## src/rtl/fir_mac_ctrl.sv

```systemverilog
// FIR MAC sequencer: takes one sample per frame into a circular delay line,
// then streams (coefficient, sample) pairs to the MAC for every tap.
module fir_mac_ctrl #(
  parameter int data_width = 8,
  parameter int taps       = 8,
  parameter int addr_width = 3
) (
  input  logic                  clock,
  input  logic                  reset,
  input  logic [data_width-1:0] x_in,
  input  logic                  valid_in,
  output logic                  ready_out,
  output logic [addr_width-1:0] rom_addr,
  input  logic [data_width-1:0] rom_data,
  output logic [data_width-1:0] rom_out,
  output logic [data_width-1:0] ram_out,
  output logic                  mac_init,
  output logic                  last_pair
);

  localparam logic [addr_width-1:0] LastTap =
    addr_width'(taps - 1);

  typedef enum logic {
    IDLE,
    RUN
  } state_t;

  state_t                r_state;
  state_t                w_next;
  logic [addr_width-1:0] r_k;
  logic [addr_width-1:0] r_wptr;
  logic [addr_width-1:0] r_newest;
  logic [addr_width-1:0] w_rd_idx;
  logic                  w_last_tap;
  logic                  w_accept;
  logic [data_width-1:0] r_delay [taps];
  logic [data_width-1:0] r_rom_out;
  logic [data_width-1:0] r_ram_out;
  logic                  r_mac_init;
  logic                  r_last_pair;

  // Power-of-two depth makes the subtraction wrap for free.
  assign w_rd_idx   = r_newest - r_k;
  assign w_last_tap = (r_k == LastTap);

  assign rom_out   = r_rom_out;
  assign ram_out   = r_ram_out;
  assign mac_init  = r_mac_init;
  assign last_pair = r_last_pair;

  always_ff @(posedge clock or negedge reset) begin
    if (!reset) r_state <= IDLE;
    else        r_state <= w_next;
  end

  always_comb begin
    w_next    = r_state;
    w_accept  = 1'b0;
    ready_out = 1'b0;
    rom_addr  = '0;
    unique case (r_state)
      IDLE: begin
        ready_out = 1'b1;
        if (valid_in) begin
          w_accept = 1'b1;
          w_next   = RUN;
        end
      end
      RUN: begin
        rom_addr = r_k;
        if (w_last_tap) w_next = IDLE;
      end
      default: w_next = IDLE;
    endcase
  end

  always_ff @(posedge clock or negedge reset) begin
    if (!reset) begin
      r_k         <= '0;
      r_wptr      <= '0;
      r_newest    <= '0;
      r_rom_out   <= '0;
      r_ram_out   <= '0;
      r_mac_init  <= 1'b0;
      r_last_pair <= 1'b0;
      for (int i = 0; i < taps; i++) r_delay[i] <= '0;
    end else begin
      if (w_accept) begin
        r_delay[r_wptr] <= x_in;
        r_newest        <= r_wptr;
        r_wptr          <= r_wptr + addr_width'(1);
        r_k             <= '0;
      end
      if (r_state == RUN) begin
        r_rom_out   <= rom_data;
        r_ram_out   <= r_delay[w_rd_idx];
        r_mac_init  <= (r_k == '0);
        r_last_pair <= w_last_tap;
        if (!w_last_tap) r_k <= r_k + addr_width'(1);
      end else begin
        // Zero pairs keep the MAC sum steady between frames.
        r_rom_out   <= '0;
        r_ram_out   <= '0;
        r_mac_init  <= 1'b0;
        r_last_pair <= 1'b0;
      end
    end
  end

endmodule
```

## config.mk

```make
export PLATFORM = ihp-sg13g2
export DESIGN_NAME = fir_mac_ctrl
export DESIGN_NICKNAME = d
export VERILOG_FILES = /design/src/rtl/fir_mac_ctrl.sv
export SDC_FILE = /design/constraint.sdc
export NUM_CORES = 1
export LEC_CHECK = 0
export BUFFER_PORTS_ARGS = -buffer_cell sg13g2_buf_2
export CAP_MARGIN = 30
export CORE_AREA = 18 18 143 146
export CTS_BUF_LIST = sg13g2_buf_16
export DETAILED_ROUTE_END_ITERATION = 12
export DIE_AREA = 0 0 161 164
export GPL_ROUTABILITY_DRIVEN = 0
export PLACE_DENSITY = 0.76
export SLEW_MARGIN = 0
export SYNTH_ARGS = -nofsm -noshare
export SYNTH_HDL_FRONTEND = slang
export SYNTH_SLANG_ARGS = --single-unit
export TNS_END_PERCENT = 50
```

## constraint.sdc

```tcl
create_clock -name clock -period 1.5 [get_ports clock]
set_clock_uncertainty 0.05 [all_clocks]
set_input_delay 0.075 -clock clock [delete_from_list [all_inputs] [get_ports clock]]
set_output_delay 0.075 -clock clock [all_outputs]
set_load 0.03 [all_outputs]
```

==> impl_metrics.env, run 1 <==
export IMPL_max_cap_violations=0
export IMPL_hp_class="primary input to register"
export IMPL_ctsHtreeMaxLevel=4
export IMPL_die_area_sq_um=26400
export IMPL_drt_vias_per_instance=6.74
export IMPL_maxSlewViolCount=0
export IMPL_power_net_switching_mw=3.31
export IMPL_layout_common_cells="89 x sg13g2_dfrbpq_1, 74 x sg13g2_mux2_1, 52 x sg13g2_buf_2"
export IMPL_setup_viol=0
export IMPL_failed_checks="max-fanout violations"
export IMPL_ioPinCount=41
export IMPL_cts_tree="done"
export IMPL_synth_seq_cells=92
export IMPL_most_common_cell_after_layout_fill_and_taps_aside="sg13g2_dfrbpq_1"
export IMPL_die_width_microns=161
export IMPL_port_buffer_count=40
export IMPL_timing_critical_path_from="r_newest[1]"
export IMPL_metal4RoutedLength_microns=634
export IMPL_initial_core_util_pct=54.0
export IMPL_first_iter_violations=261
export IMPL_aggregate_global_routing_overflow=0
export IMPL_worstReg2RegStart="r_newest[1]"
export IMPL_clk_insertion_delay_late_ns=0.21
export IMPL_critical_path_sink_type="register"
export IMPL_combinationalPowerShare_pct=34.7
export IMPL_setup_repair_after_global_routing_missed_its_margin="no"
export IMPL_place_detailed_instances=476
export IMPL_clk_root_buffer_cell="sg13g2_buf_16"
export IMPL_synth_fp_nets=441
export IMPL_floorplan_die_height_microns=164
export IMPL_clock_power_share_pct=20.0
export IMPL_timing_setup_critical_path_class="register to register"
export IMPL_detailroute_wirelength_metal3_microns=6120
export IMPL_timing_critical_path_to="ram_out[5]"
export IMPL_intPower_mw=8.58
export IMPL_timing_final_crit_period_ns=1.39
export IMPL_postLayoutCellArea_sq_um=9650
export IMPL_relSlewSlack_pct=87.5
export IMPL_hold_worst_slack_ns=0.0385
export IMPL_timing_hold_violations_final=0
export IMPL_worst_ep_arrival_time_ns=1.40
export IMPL_drtAntennaViolNets=0
export IMPL_clk_pin_slew_worst_paths_ns=0.03
export IMPL_vias_in_the_first_global_route=3538
export IMPL_worstReg2RegEnd="ram_out[5]"
export IMPL_synth_distinct_cells=33
export IMPL_antenna_found_initial=0
export IMPL_ctsLongestPathBuffers=2
export IMPL_min_period_over_period_pct=92.8
export IMPL_syn_avg_cell_area_sq_um=19.9
export IMPL_synth_cells=422
export IMPL_cellLeakagePower_nw=442
export IMPL_drive_gt1_share_pct=16.6
export IMPL_wl_microns=15200
export IMPL_timing_critical_path_fanout_max=8
export IMPL_power_mw=11.9
export IMPL_postPlaceCellArea_sq_um=8710
export IMPL_pin_count_of_the_biggest_net_entering_global_routing=17
export IMPL_tightestPinTransition_ns=0.315
export IMPL_power_per_cell_area_nw_per_um2=1230
export IMPL_outcome="finished with violations"
export IMPL_cp_required_ns=1.51
export IMPL_cts_sink_count=92
export IMPL_number_of_diodes=0
export IMPL_mappedNetlistArea_sq_um=8380
export IMPL_yosys_warnings=1
export IMPL_instances_no_fill=505
export IMPL_cts_setup_buffers=0
export IMPL_category_of_the_worst_setup_path_launch_point="register"
export IMPL_sw_frac_of_total_pct=27.9
export IMPL_drv_fanout=1
export IMPL_avgRoutedWirePerCell_microns=30.2
export IMPL_coreArea_sq_um=15500
export IMPL_globalRouteTotalUtil_pct=8.29
export IMPL_worstRegToRegCells=8
export IMPL_rows=33
export IMPL_area_delta_synth_final_pct=15.1
export IMPL_detail_route_wirelength_metal2_microns=8470
export IMPL_post_detailed_placement_half_perimeter_wirelength_microns=11000
export IMPL_max_vdd_drop_mv=18.9
export IMPL_cts_inserted_buffers=17
export IMPL_detailedRoute_firstPassIterationCount=4
export IMPL_totalNegativeSetupSlack_ns=0
export IMPL_rrSetupSlack_ns=0.11
export IMPL_routed_via_count=3406
export IMPL_floorplan_tapcells=0
export IMPL_achievable_frequency_mhz=719
export IMPL_seq_power_share_pct=45.3
export IMPL_drc_errors=0
export IMPL_synth_yosys_seq_area_share_pct=53.8
export IMPL_layout_nets=522
export IMPL_global_route_wire_length_before_repair_microns=24300
cells by family after synthesis:
logic type	after synthesis	synth area share [%]
xor gates and xnor gates	7	1.21
DFF	92	53.8
buffers and inverters	66	7.41
and+or+nand+nor	136	15.9
AOI/OAI and AO/OA	47	5.72
muxes	74	16.0
cell type report:
cell class / count / area, sq um
clock buffers: 17 / 771
repair buffers: 107 / 976
flip-flops and latches: 92 / 4510
multi-input cells: 264 / 3250
inverters: 21 / 114
fillers: 727 / 5860
clock inverters: 4 / 21.8
metal layers:
metal | global-route usage [%] | vias up | part of all wire, %
Metal5 | 0 | - | 0
Metal4 | 0.0882 | 0 | 4.2
Metal3 | 11.6 | 108 | 40
Metal2 | 23.0 | 1595 | 56
Metal1 | - | 1703 | -
sequential cells by signal, indices dropped and copies added (netlist names):
signal	flops
ram_out	8
rom_out	8
r_wptr	3
r_delay	64
mac_init	1
r_newest	3
last_pair	1
r_k	3
r_state	1
through the flow:
stage          util, %  setup slack [ns]
3_5_place_dp      56.2           0.00984
4_1_cts           62.1           0.00726
5_1_grt           62.2           0.00462
3_3_place_gp      56.2             0.109
6_report          62.2             0.109
2_1_floorplan        -             0.239
power by group through the flow:
| stage | Combinational [mW] | Clock (mW) | Sequential, mW |
|---|---|---|---|
| 2_1_floorplan | 3.30 | 0 | 5.31 |
| 4_1_cts | 4.07 | 2.40 | 5.37 |
| 5_1_grt | 4.54 | 2.49 | 5.46 |
| 6_report | 4.12 | 2.38 | 5.38 |
| 3_5_place_dp | 4.01 | 0 | 5.39 |
| 3_3_place_gp | 3.89 | 0 | 5.35 |
synth_stat cells:
cell type	count	area share, %
sg13g2_a22oi_1	2	0.26
sg13g2_or3_1	14	2.1
sg13g2_buf_16	1	0.54
sg13g2_inv_1	21	1.4
sg13g2_and3_1	2	0.30
sg13g2_buf_1	25	2.2
sg13g2_nor2_1	6	0.52
sg13g2_buf_2	6	0.65
sg13g2_buf_4	7	1.2
sg13g2_nor3_2	2	0.39
sg13g2_nor4_1	1	0.13
sg13g2_nand2b_1	5	0.54
sg13g2_nand2b_2	1	0.17
sg13g2_or2_1	15	1.6
sg13g2_xnor2_1	4	0.69
sg13g2_or2_2	1	0.13
sg13g2_nor4_2	1	0.26
sg13g2_buf_8	4	1.1
sg13g2_and2_1	11	1.2
sg13g2_or3_2	2	0.35
sg13g2_xor2_1	3	0.52
sg13g2_dfrbpq_1	92	54
sg13g2_nor2b_1	2	0.22
sg13g2_nand3b_1	1	0.15
sg13g2_dlygate4sd2_1	2	0.35
sg13g2_nor3_1	34	3.7
sg13g2_o21ai_1	36	3.9
sg13g2_nand2_2	2	0.26
sg13g2_mux2_1	74	16
sg13g2_a21oi_2	1	0.17
sg13g2_a221oi_1	8	1.4
sg13g2_nand2_1	20	1.7
sg13g2_nand4_1	16	2.1
worst min path at each step:
stage | start | to | cells past startpoint
6_report | x_in[7] | r_delay[63] | 3
5_1_grt | x_in[7] | r_delay[63] | 3
4_1_cts | x_in[5] | r_delay[29] | 3
3_5_place_dp | rom_data[6] | rom_out[6] | 2
3_3_place_gp | rom_data[7] | rom_out[7] | 2
2_1_floorplan | reset | last_pair | 0
repair_timing:
action / in CTS / in global routing
hold buffers: 8 / 0
setup endpoints to repair: 0 / 5
endpoints found under the hold margin: 8 / 0
gates resized for setup: 0 / 8
worst max-delay path: stages, from the launching register on:
cell             delay (ns)
sg13g2_dfrbpq_2        0.21
sg13g2_xnor2_1         0.14
sg13g2_buf_2           0.13
sg13g2_buf_8           0.08
sg13g2_buf_2           0.11
sg13g2_nor3_1          0.06
sg13g2_o21ai_1         0.13
sg13g2_nand4_1         0.16
sg13g2_a221oi_1        0.18
(Power assumes the default switching activity.)
==> run 2: changes to the inputs <==
--- a/config.mk
+++ b/config.mk
@@ -12,6 +12,7 @@
 export DETAILED_ROUTE_END_ITERATION = 12
 export DIE_AREA = 0 0 161 164
 export GPL_ROUTABILITY_DRIVEN = 0
+export GPL_TIMING_DRIVEN = 0
 export PLACE_DENSITY = 0.76
 export SLEW_MARGIN = 0
 export SYNTH_ARGS = -nofsm -noshare
==> impl_metrics.env, run 2 (synthesis gave the netlist of run 1 again) <==
export IMPL_reg_with_most_ffs="r_delay"
export IMPL_failed_checks="max-fanout violations"
export IMPL_grtUsagemetal4_pct=0.723
export IMPL_crit_family="buffers and inverters"
export IMPL_timing_critical_path_fanout_max=8
export IMPL_ctsHtreeMaxLevel=4
export IMPL_coreArea_sq_um=15500
export IMPL_die_area_sq_um=26400
export IMPL_path_cells="buf_16 > buf_16 > xor2_1 > buf_8 > buf_16 > nor3_2 > o21ai_1 > nand4_1 > a221oi_1"
export IMPL_rows=33
export IMPL_vias_in_the_first_global_route=3634
export IMPL_port_buffer_count=32
export IMPL_area_delta_synth_final_pct=21.3
export IMPL_clk_root_buffer_cell="sg13g2_buf_16"
export IMPL_worstRegToRegCells=9
export IMPL_aggregate_global_routing_overflow=0
export IMPL_clk_pin_slew_worst_paths_ns=0.03
export IMPL_detailedRoute_firstPassIterationCount=4
export IMPL_wl_microns=16500
export IMPL_hold_worst_slack_ns=0.0720
export IMPL_drtAntennaViolNets=0
export IMPL_category_of_the_worst_setup_path_launch_point="register"
export IMPL_floorplan_die_height_microns=164
export IMPL_worst_path_most_repeated_cell="sg13g2_buf_16"
export IMPL_layout_common_cells="89 x sg13g2_dfrbpq_1, 74 x sg13g2_mux2_1, 56 x sg13g2_buf_1"
export IMPL_pin_count_of_the_biggest_net_entering_global_routing=17
export IMPL_clk_insertion_delay_late_ns=0.21
export IMPL_avgRoutedWirePerCell_microns=31.3
export IMPL_holdCritStartpoint="valid_in"
export IMPL_power_mw=13.2
export IMPL_tightestPinTransition_ns=0.343
export IMPL_timing_final_crit_period_ns=1.45
export IMPL_slowest_stage_cell_cp="sg13g2_dfrbpq_2"
export IMPL_cellLeakagePower_nw=423
export IMPL_gr_max_usage_layer="Metal2"
export IMPL_worstReg2RegStart="r_k[1]"
export IMPL_hold_path_endpoint="r_state"
export IMPL_power_per_cell_area_nw_per_um2=1300
export IMPL_worst_ep_arrival_time_ns=1.47
export IMPL_global_route_wire_length_before_repair_microns=25400
export IMPL_post_detailed_placement_half_perimeter_wirelength_microns=12200
export IMPL_layout_nets=546
export IMPL_globalRouteTotalUtil_pct=8.75
export IMPL_outcome="finished with violations"
export IMPL_min_period_over_period_pct=97.0
export IMPL_worstPathBufferInverterCount=4
export IMPL_hp_class="primary input to register"
export IMPL_floorplan_tapcells=0
export IMPL_max_vdd_drop_mv=24.2
export IMPL_timing_critical_path_slowest_cell_delay_ns=0.21
export IMPL_metal4RoutedLength_microns=1040
export IMPL_gr_usage_metal3_pct=12.4
export IMPL_ioPinCount=41
export IMPL_cp_required_ns=1.52
export IMPL_setup_viol=0
export IMPL_routed_via_count=3598
export IMPL_max_cap_violations=0
export IMPL_instances_no_fill=529
export IMPL_detail_route_wirelength_metal2_microns=8680
export IMPL_cts_sink_count=92
export IMPL_hold_depth=3
export IMPL_cts_tree="done"
export IMPL_antenna_found_initial=0
export IMPL_first_iter_violations=209
export IMPL_number_of_diodes=0
export IMPL_timing_setup_critical_path_class="register to register"
export IMPL_drt_vias_per_instance=6.80
export IMPL_rrSetupSlack_ns=0.05
export IMPL_die_width_microns=161
export IMPL_drv_fanout=1
export IMPL_cts_inserted_buffers=17
export IMPL_grt_metal2_usage_pct=23.5
export IMPL_detailroute_wirelength_metal3_microns=6790
export IMPL_drive_gt1_share_pct=18.5
export IMPL_largest_register_ff_count=64
export IMPL_maxSlewViolCount=0
export IMPL_finalCoreUtilization_pct=65.6
export IMPL_achievable_frequency_mhz=687
export IMPL_initial_core_util_pct=54.0
export IMPL_setup_repair_after_global_routing_missed_its_margin="yes"
export IMPL_place_detailed_instances=490
export IMPL_timing_hold_violations_final=0
export IMPL_relSlewSlack_pct=86.3
export IMPL_most_common_cell_after_layout_fill_and_taps_aside="sg13g2_dfrbpq_1"
export IMPL_critical_path_sink_type="register"
export IMPL_worstReg2RegEnd="ram_out[0]"
export IMPL_drc_errors=0
export IMPL_ctsLongestPathBuffers=2
## run 2: power breakdown
group	switching, mW	internal, mW
clock	0.753	1.64
sequential	0.400	4.90
combinational	2.50	3.00
## run 2: final cells by class
type / instances / area, sq um
fill: 680 / 5340
sequential: 92 / 4510
multi-input combinational: 264 / 3270
timing repair buffer: 86 / 940
clock buffer: 17 / 771
buffer: 45 / 539
inverter: 21 / 116
clock inverter: 4 / 21.8
## run 2: per-layer routing
metal,up-vias,part of all wire [%]
Metal5,-,0.10
Metal4,2,6.3
Metal3,140,41
Metal2,1708,53
Metal1,1748,-
## run 2: per-stage QoR
step                setup slack, ns  area [sq um]  TNS (ns)
floorplan                     0.239          8380         0
global placement             0.0327          8670         0
detailed placement           -0.404          8930     -2.94
CTS                         0.00362          9950         0
global route                -0.0366         10200   -0.0697
finish                       0.0454         10200         0
## run 2: worst max path at each step
stage | startpoint | cells after the start | end
finish | r_k[1] | 9 | ram_out[0]
global route | r_k[1] | 7 | ram_out[4]
CTS | r_k[1] | 10 | ram_out[7]
detailed placement | r_k[1] | 9 | ram_out[0]
global placement | r_k[1] | 7 | ram_out[4]
floorplan | r_k[1] | 8 | ram_out[4]
## run 2: timing repair
item | 4_1_cts | 5_1_grt
pin swaps | 6 | 16
hold endpoints to repair | 8 | 0
setup buffers | 4 | 6
endpoints found under the setup margin | 16 | 17
hold buffers | 8 | 0
resized for setup | 16 | 21
## run 2: worst min-delay path: cells and delay by family
family	cells	cell delay [ns]
and+or+nand+nor	2	0.12
buffers and inverters	1	0.07
==> run 3: changes to the inputs <==
--- a/config.mk
+++ b/config.mk
@@ -7,13 +7,13 @@
 export LEC_CHECK = 0
 export BUFFER_PORTS_ARGS = -buffer_cell sg13g2_buf_2
 export CAP_MARGIN = 30
-export CORE_AREA = 18 18 143 146
+export CORE_AREA = 18 18 145 148
 export CTS_BUF_LIST = sg13g2_buf_16
 export DETAILED_ROUTE_END_ITERATION = 12
-export DIE_AREA = 0 0 161 164
+export DIE_AREA = 0 0 163 166
 export GPL_ROUTABILITY_DRIVEN = 0
 export GPL_TIMING_DRIVEN = 0
-export PLACE_DENSITY = 0.76
+export PLACE_DENSITY = 0.77
 export SLEW_MARGIN = 0
 export SYNTH_ARGS = -nofsm -noshare
 export SYNTH_HDL_FRONTEND = slang
==> constraint.sdc (replaced) <==
create_clock -name clock -period 1.3 [get_ports clock]
set_clock_uncertainty 0.05 [all_clocks]
set_input_delay 0.065 -clock clock [delete_from_list [all_inputs] [get_ports clock]]
set_output_delay 0.065 -clock clock [all_outputs]
set_load 0.03 [all_outputs]
==> impl_metrics.env, run 3 (synthesis gave the netlist of run 1 again) <==
export IMPL_die_width_microns=163
export IMPL_pre_cts_ws_ns=-0.589
export IMPL_timing_critical_path_fanout_max=8
export IMPL_timing_setup_critical_path_class="register to register"
export IMPL_reg_with_most_ffs="r_delay"
export IMPL_critical_path_sink_type="register"
export IMPL_achievable_frequency_mhz=726
export IMPL_min_period_over_period_pct=106
export IMPL_most_common_cell_after_layout_fill_and_taps_aside="sg13g2_dfrbpq_1"
export IMPL_rows=34
export IMPL_coreArea_sq_um=16300
export IMPL_largest_register_ff_count=64
export IMPL_drv_fanout=1
export IMPL_cp_required_ns=1.30
export IMPL_drtAntennaViolNets=0
export IMPL_timing_hold_violations_final=0
export IMPL_initial_core_util_pct=51.4
export IMPL_drt_vias_per_instance=6.78
export IMPL_post_detailed_placement_half_perimeter_wirelength_microns=12000
export IMPL_cts_sink_count=92
export IMPL_hold_worst_slack_ns=0.0727
export IMPL_max_cap_violations=0
export IMPL_worst_ep_arrival_time_ns=1.38
export IMPL_clock_power_share_pct=17.5
export IMPL_routed_via_count=3670
export IMPL_die_area_sq_um=27100
export IMPL_area_delta_synth_final_pct=23.6
export IMPL_setup_viol=8
export IMPL_outcome="finished with violations"
export IMPL_layout_common_cells="88 x sg13g2_dfrbpq_1, 73 x sg13g2_mux2_1, 58 x sg13g2_buf_1"
export IMPL_global_route_wire_length_before_repair_microns=26000
export IMPL_setup_repair_after_global_routing_missed_its_margin="yes"
export IMPL_number_of_diodes=0
export IMPL_timing_final_crit_period_ns=1.38
export IMPL_relSlewSlack_pct=90.0
export IMPL_clk_insertion_delay_late_ns=0.21
export IMPL_seq_power_share_pct=39.5
export IMPL_tightestPinTransition_ns=0.250
export IMPL_category_of_the_worst_setup_path_launch_point="register"
export IMPL_first_iter_violations=289
export IMPL_port_buffer_count=32
export IMPL_wl_microns=16800
export IMPL_cts_inserted_buffers=17
export IMPL_place_detailed_instances=491
export IMPL_combinationalPowerShare_pct=42.9
export IMPL_ioPinCount=41
export IMPL_vias_in_the_first_global_route=3734
export IMPL_pin_count_of_the_biggest_net_entering_global_routing=17
export IMPL_sw_frac_of_total_pct=27.7
export IMPL_setup_ws_ns=-0.0781
export IMPL_failed_checks="max-fanout violations, negative setup slack"
export IMPL_hp_class="primary input to register"
export IMPL_max_vdd_drop_mv=23.8
export IMPL_antenna_found_initial=0
export IMPL_avgRoutedWirePerCell_microns=31.0
export IMPL_clk_root_buffer_cell="sg13g2_buf_16"
export IMPL_intPower_mw=11.3
export IMPL_drc_errors=0
export IMPL_ctsHtreeMaxLevel=4
export IMPL_floorplan_tapcells=0
export IMPL_layout_nets=558
export IMPL_cts_tree="done"
export IMPL_ctsLongestPathBuffers=2
export IMPL_power_net_switching_mw=4.32
export IMPL_cellLeakagePower_nw=470
export IMPL_drive_gt1_share_pct=20.3
export IMPL_floorplan_die_height_microns=166
export IMPL_maxSlewViolCount=0
export IMPL_power_per_cell_area_nw_per_um2=1510
export IMPL_clk_pin_slew_worst_paths_ns=0.03
export IMPL_detailedRoute_firstPassIterationCount=4
export IMPL_aggregate_global_routing_overflow=0
export IMPL_globalRouteTotalUtil_pct=8.48
export IMPL_instances_no_fill=541
[run 3: repair_timing]
action | 4_1_cts | 5_1_grt
endpoints found under the hold margin | 8 | 0
cloned | 0 | 0
setup endpoints to repair | 35 | 61
hold buffers | 8 | 0
setup buffers | 9 | 17
pin swaps | 30 | 18
resized for setup | 36 | 32
[run 3: worst max-delay path: stages, from the launching register on]
cell,delay [ns]
sg13g2_dfrbpq_2,0.23
sg13g2_nand2b_2,0.16
sg13g2_a21oi_2,0.10
sg13g2_xnor2_1,0.12
sg13g2_buf_8,0.12
sg13g2_buf_16,0.07
sg13g2_buf_16,0.07
sg13g2_nand4_1,0.10
sg13g2_a221oi_1,0.20
[run 3: area by class of cell]
type                       instances  area (sq um)
buffer                            41           512
inverter                          21           116
fill                             713          5930
clock buffer                      17           771
timing repair buffer             102          1160
clock inverter                     4          21.8
sequential                        92          4510
multi-input combinational        264          3270
[run 3: stage by stage]
step           setup TNS, ns  power, mW  area [sq um]  util (%)
2_1_floorplan              0       9.93          8380         -
4_1_cts               -0.764       15.0         10100      62.2
3_5_place_dp           -6.43       11.4          8940      54.9
5_1_grt                -1.26       16.3         10400      63.6
3_3_place_gp          -11.07       11.0          8670      53.2
6_report              -0.373       15.6         10400      63.6
[run 3: worst paths after layout]
check	cells past startpoint	slack [ns]	endpoint	startpoint
max	8	-0.08	ram_out[0]	r_newest[0]
min in group asynchronous	3	0.30	r_delay[57]	reset
min reg2reg	2	0.25	r_delay[30]	r_delay[30]
max reg2reg	8	-0.08	ram_out[0]	r_newest[0]
min	4	0.07	r_k[0]	valid_in
max in group asynchronous	5	0.43	r_delay[4]	reset
[run 3: per-layer routing]
layer / vias to the layer above / routed length (microns) / share of wire [%] / track usage (%)
Metal1: 1776 / - / - / -
Metal2: 1694 / 8530 / 51 / 22.1
Metal5: - / 0 / 0 / 0
Metal4: 0 / 1490 / 8.9 / 0.490
Metal3: 200 / 6760 / 40 / 12.4
[run 3: power groups by stage]
stage	clock, mW	sequential (mW)	combinational, mW
final	2.74	6.17	6.70
after global routing	2.87	6.28	7.16
after CTS	2.76	6.11	6.11
after detailed placement	0	6.11	5.26
after global placement	0	6.09	4.87
after floorplan	0	6.13	3.81
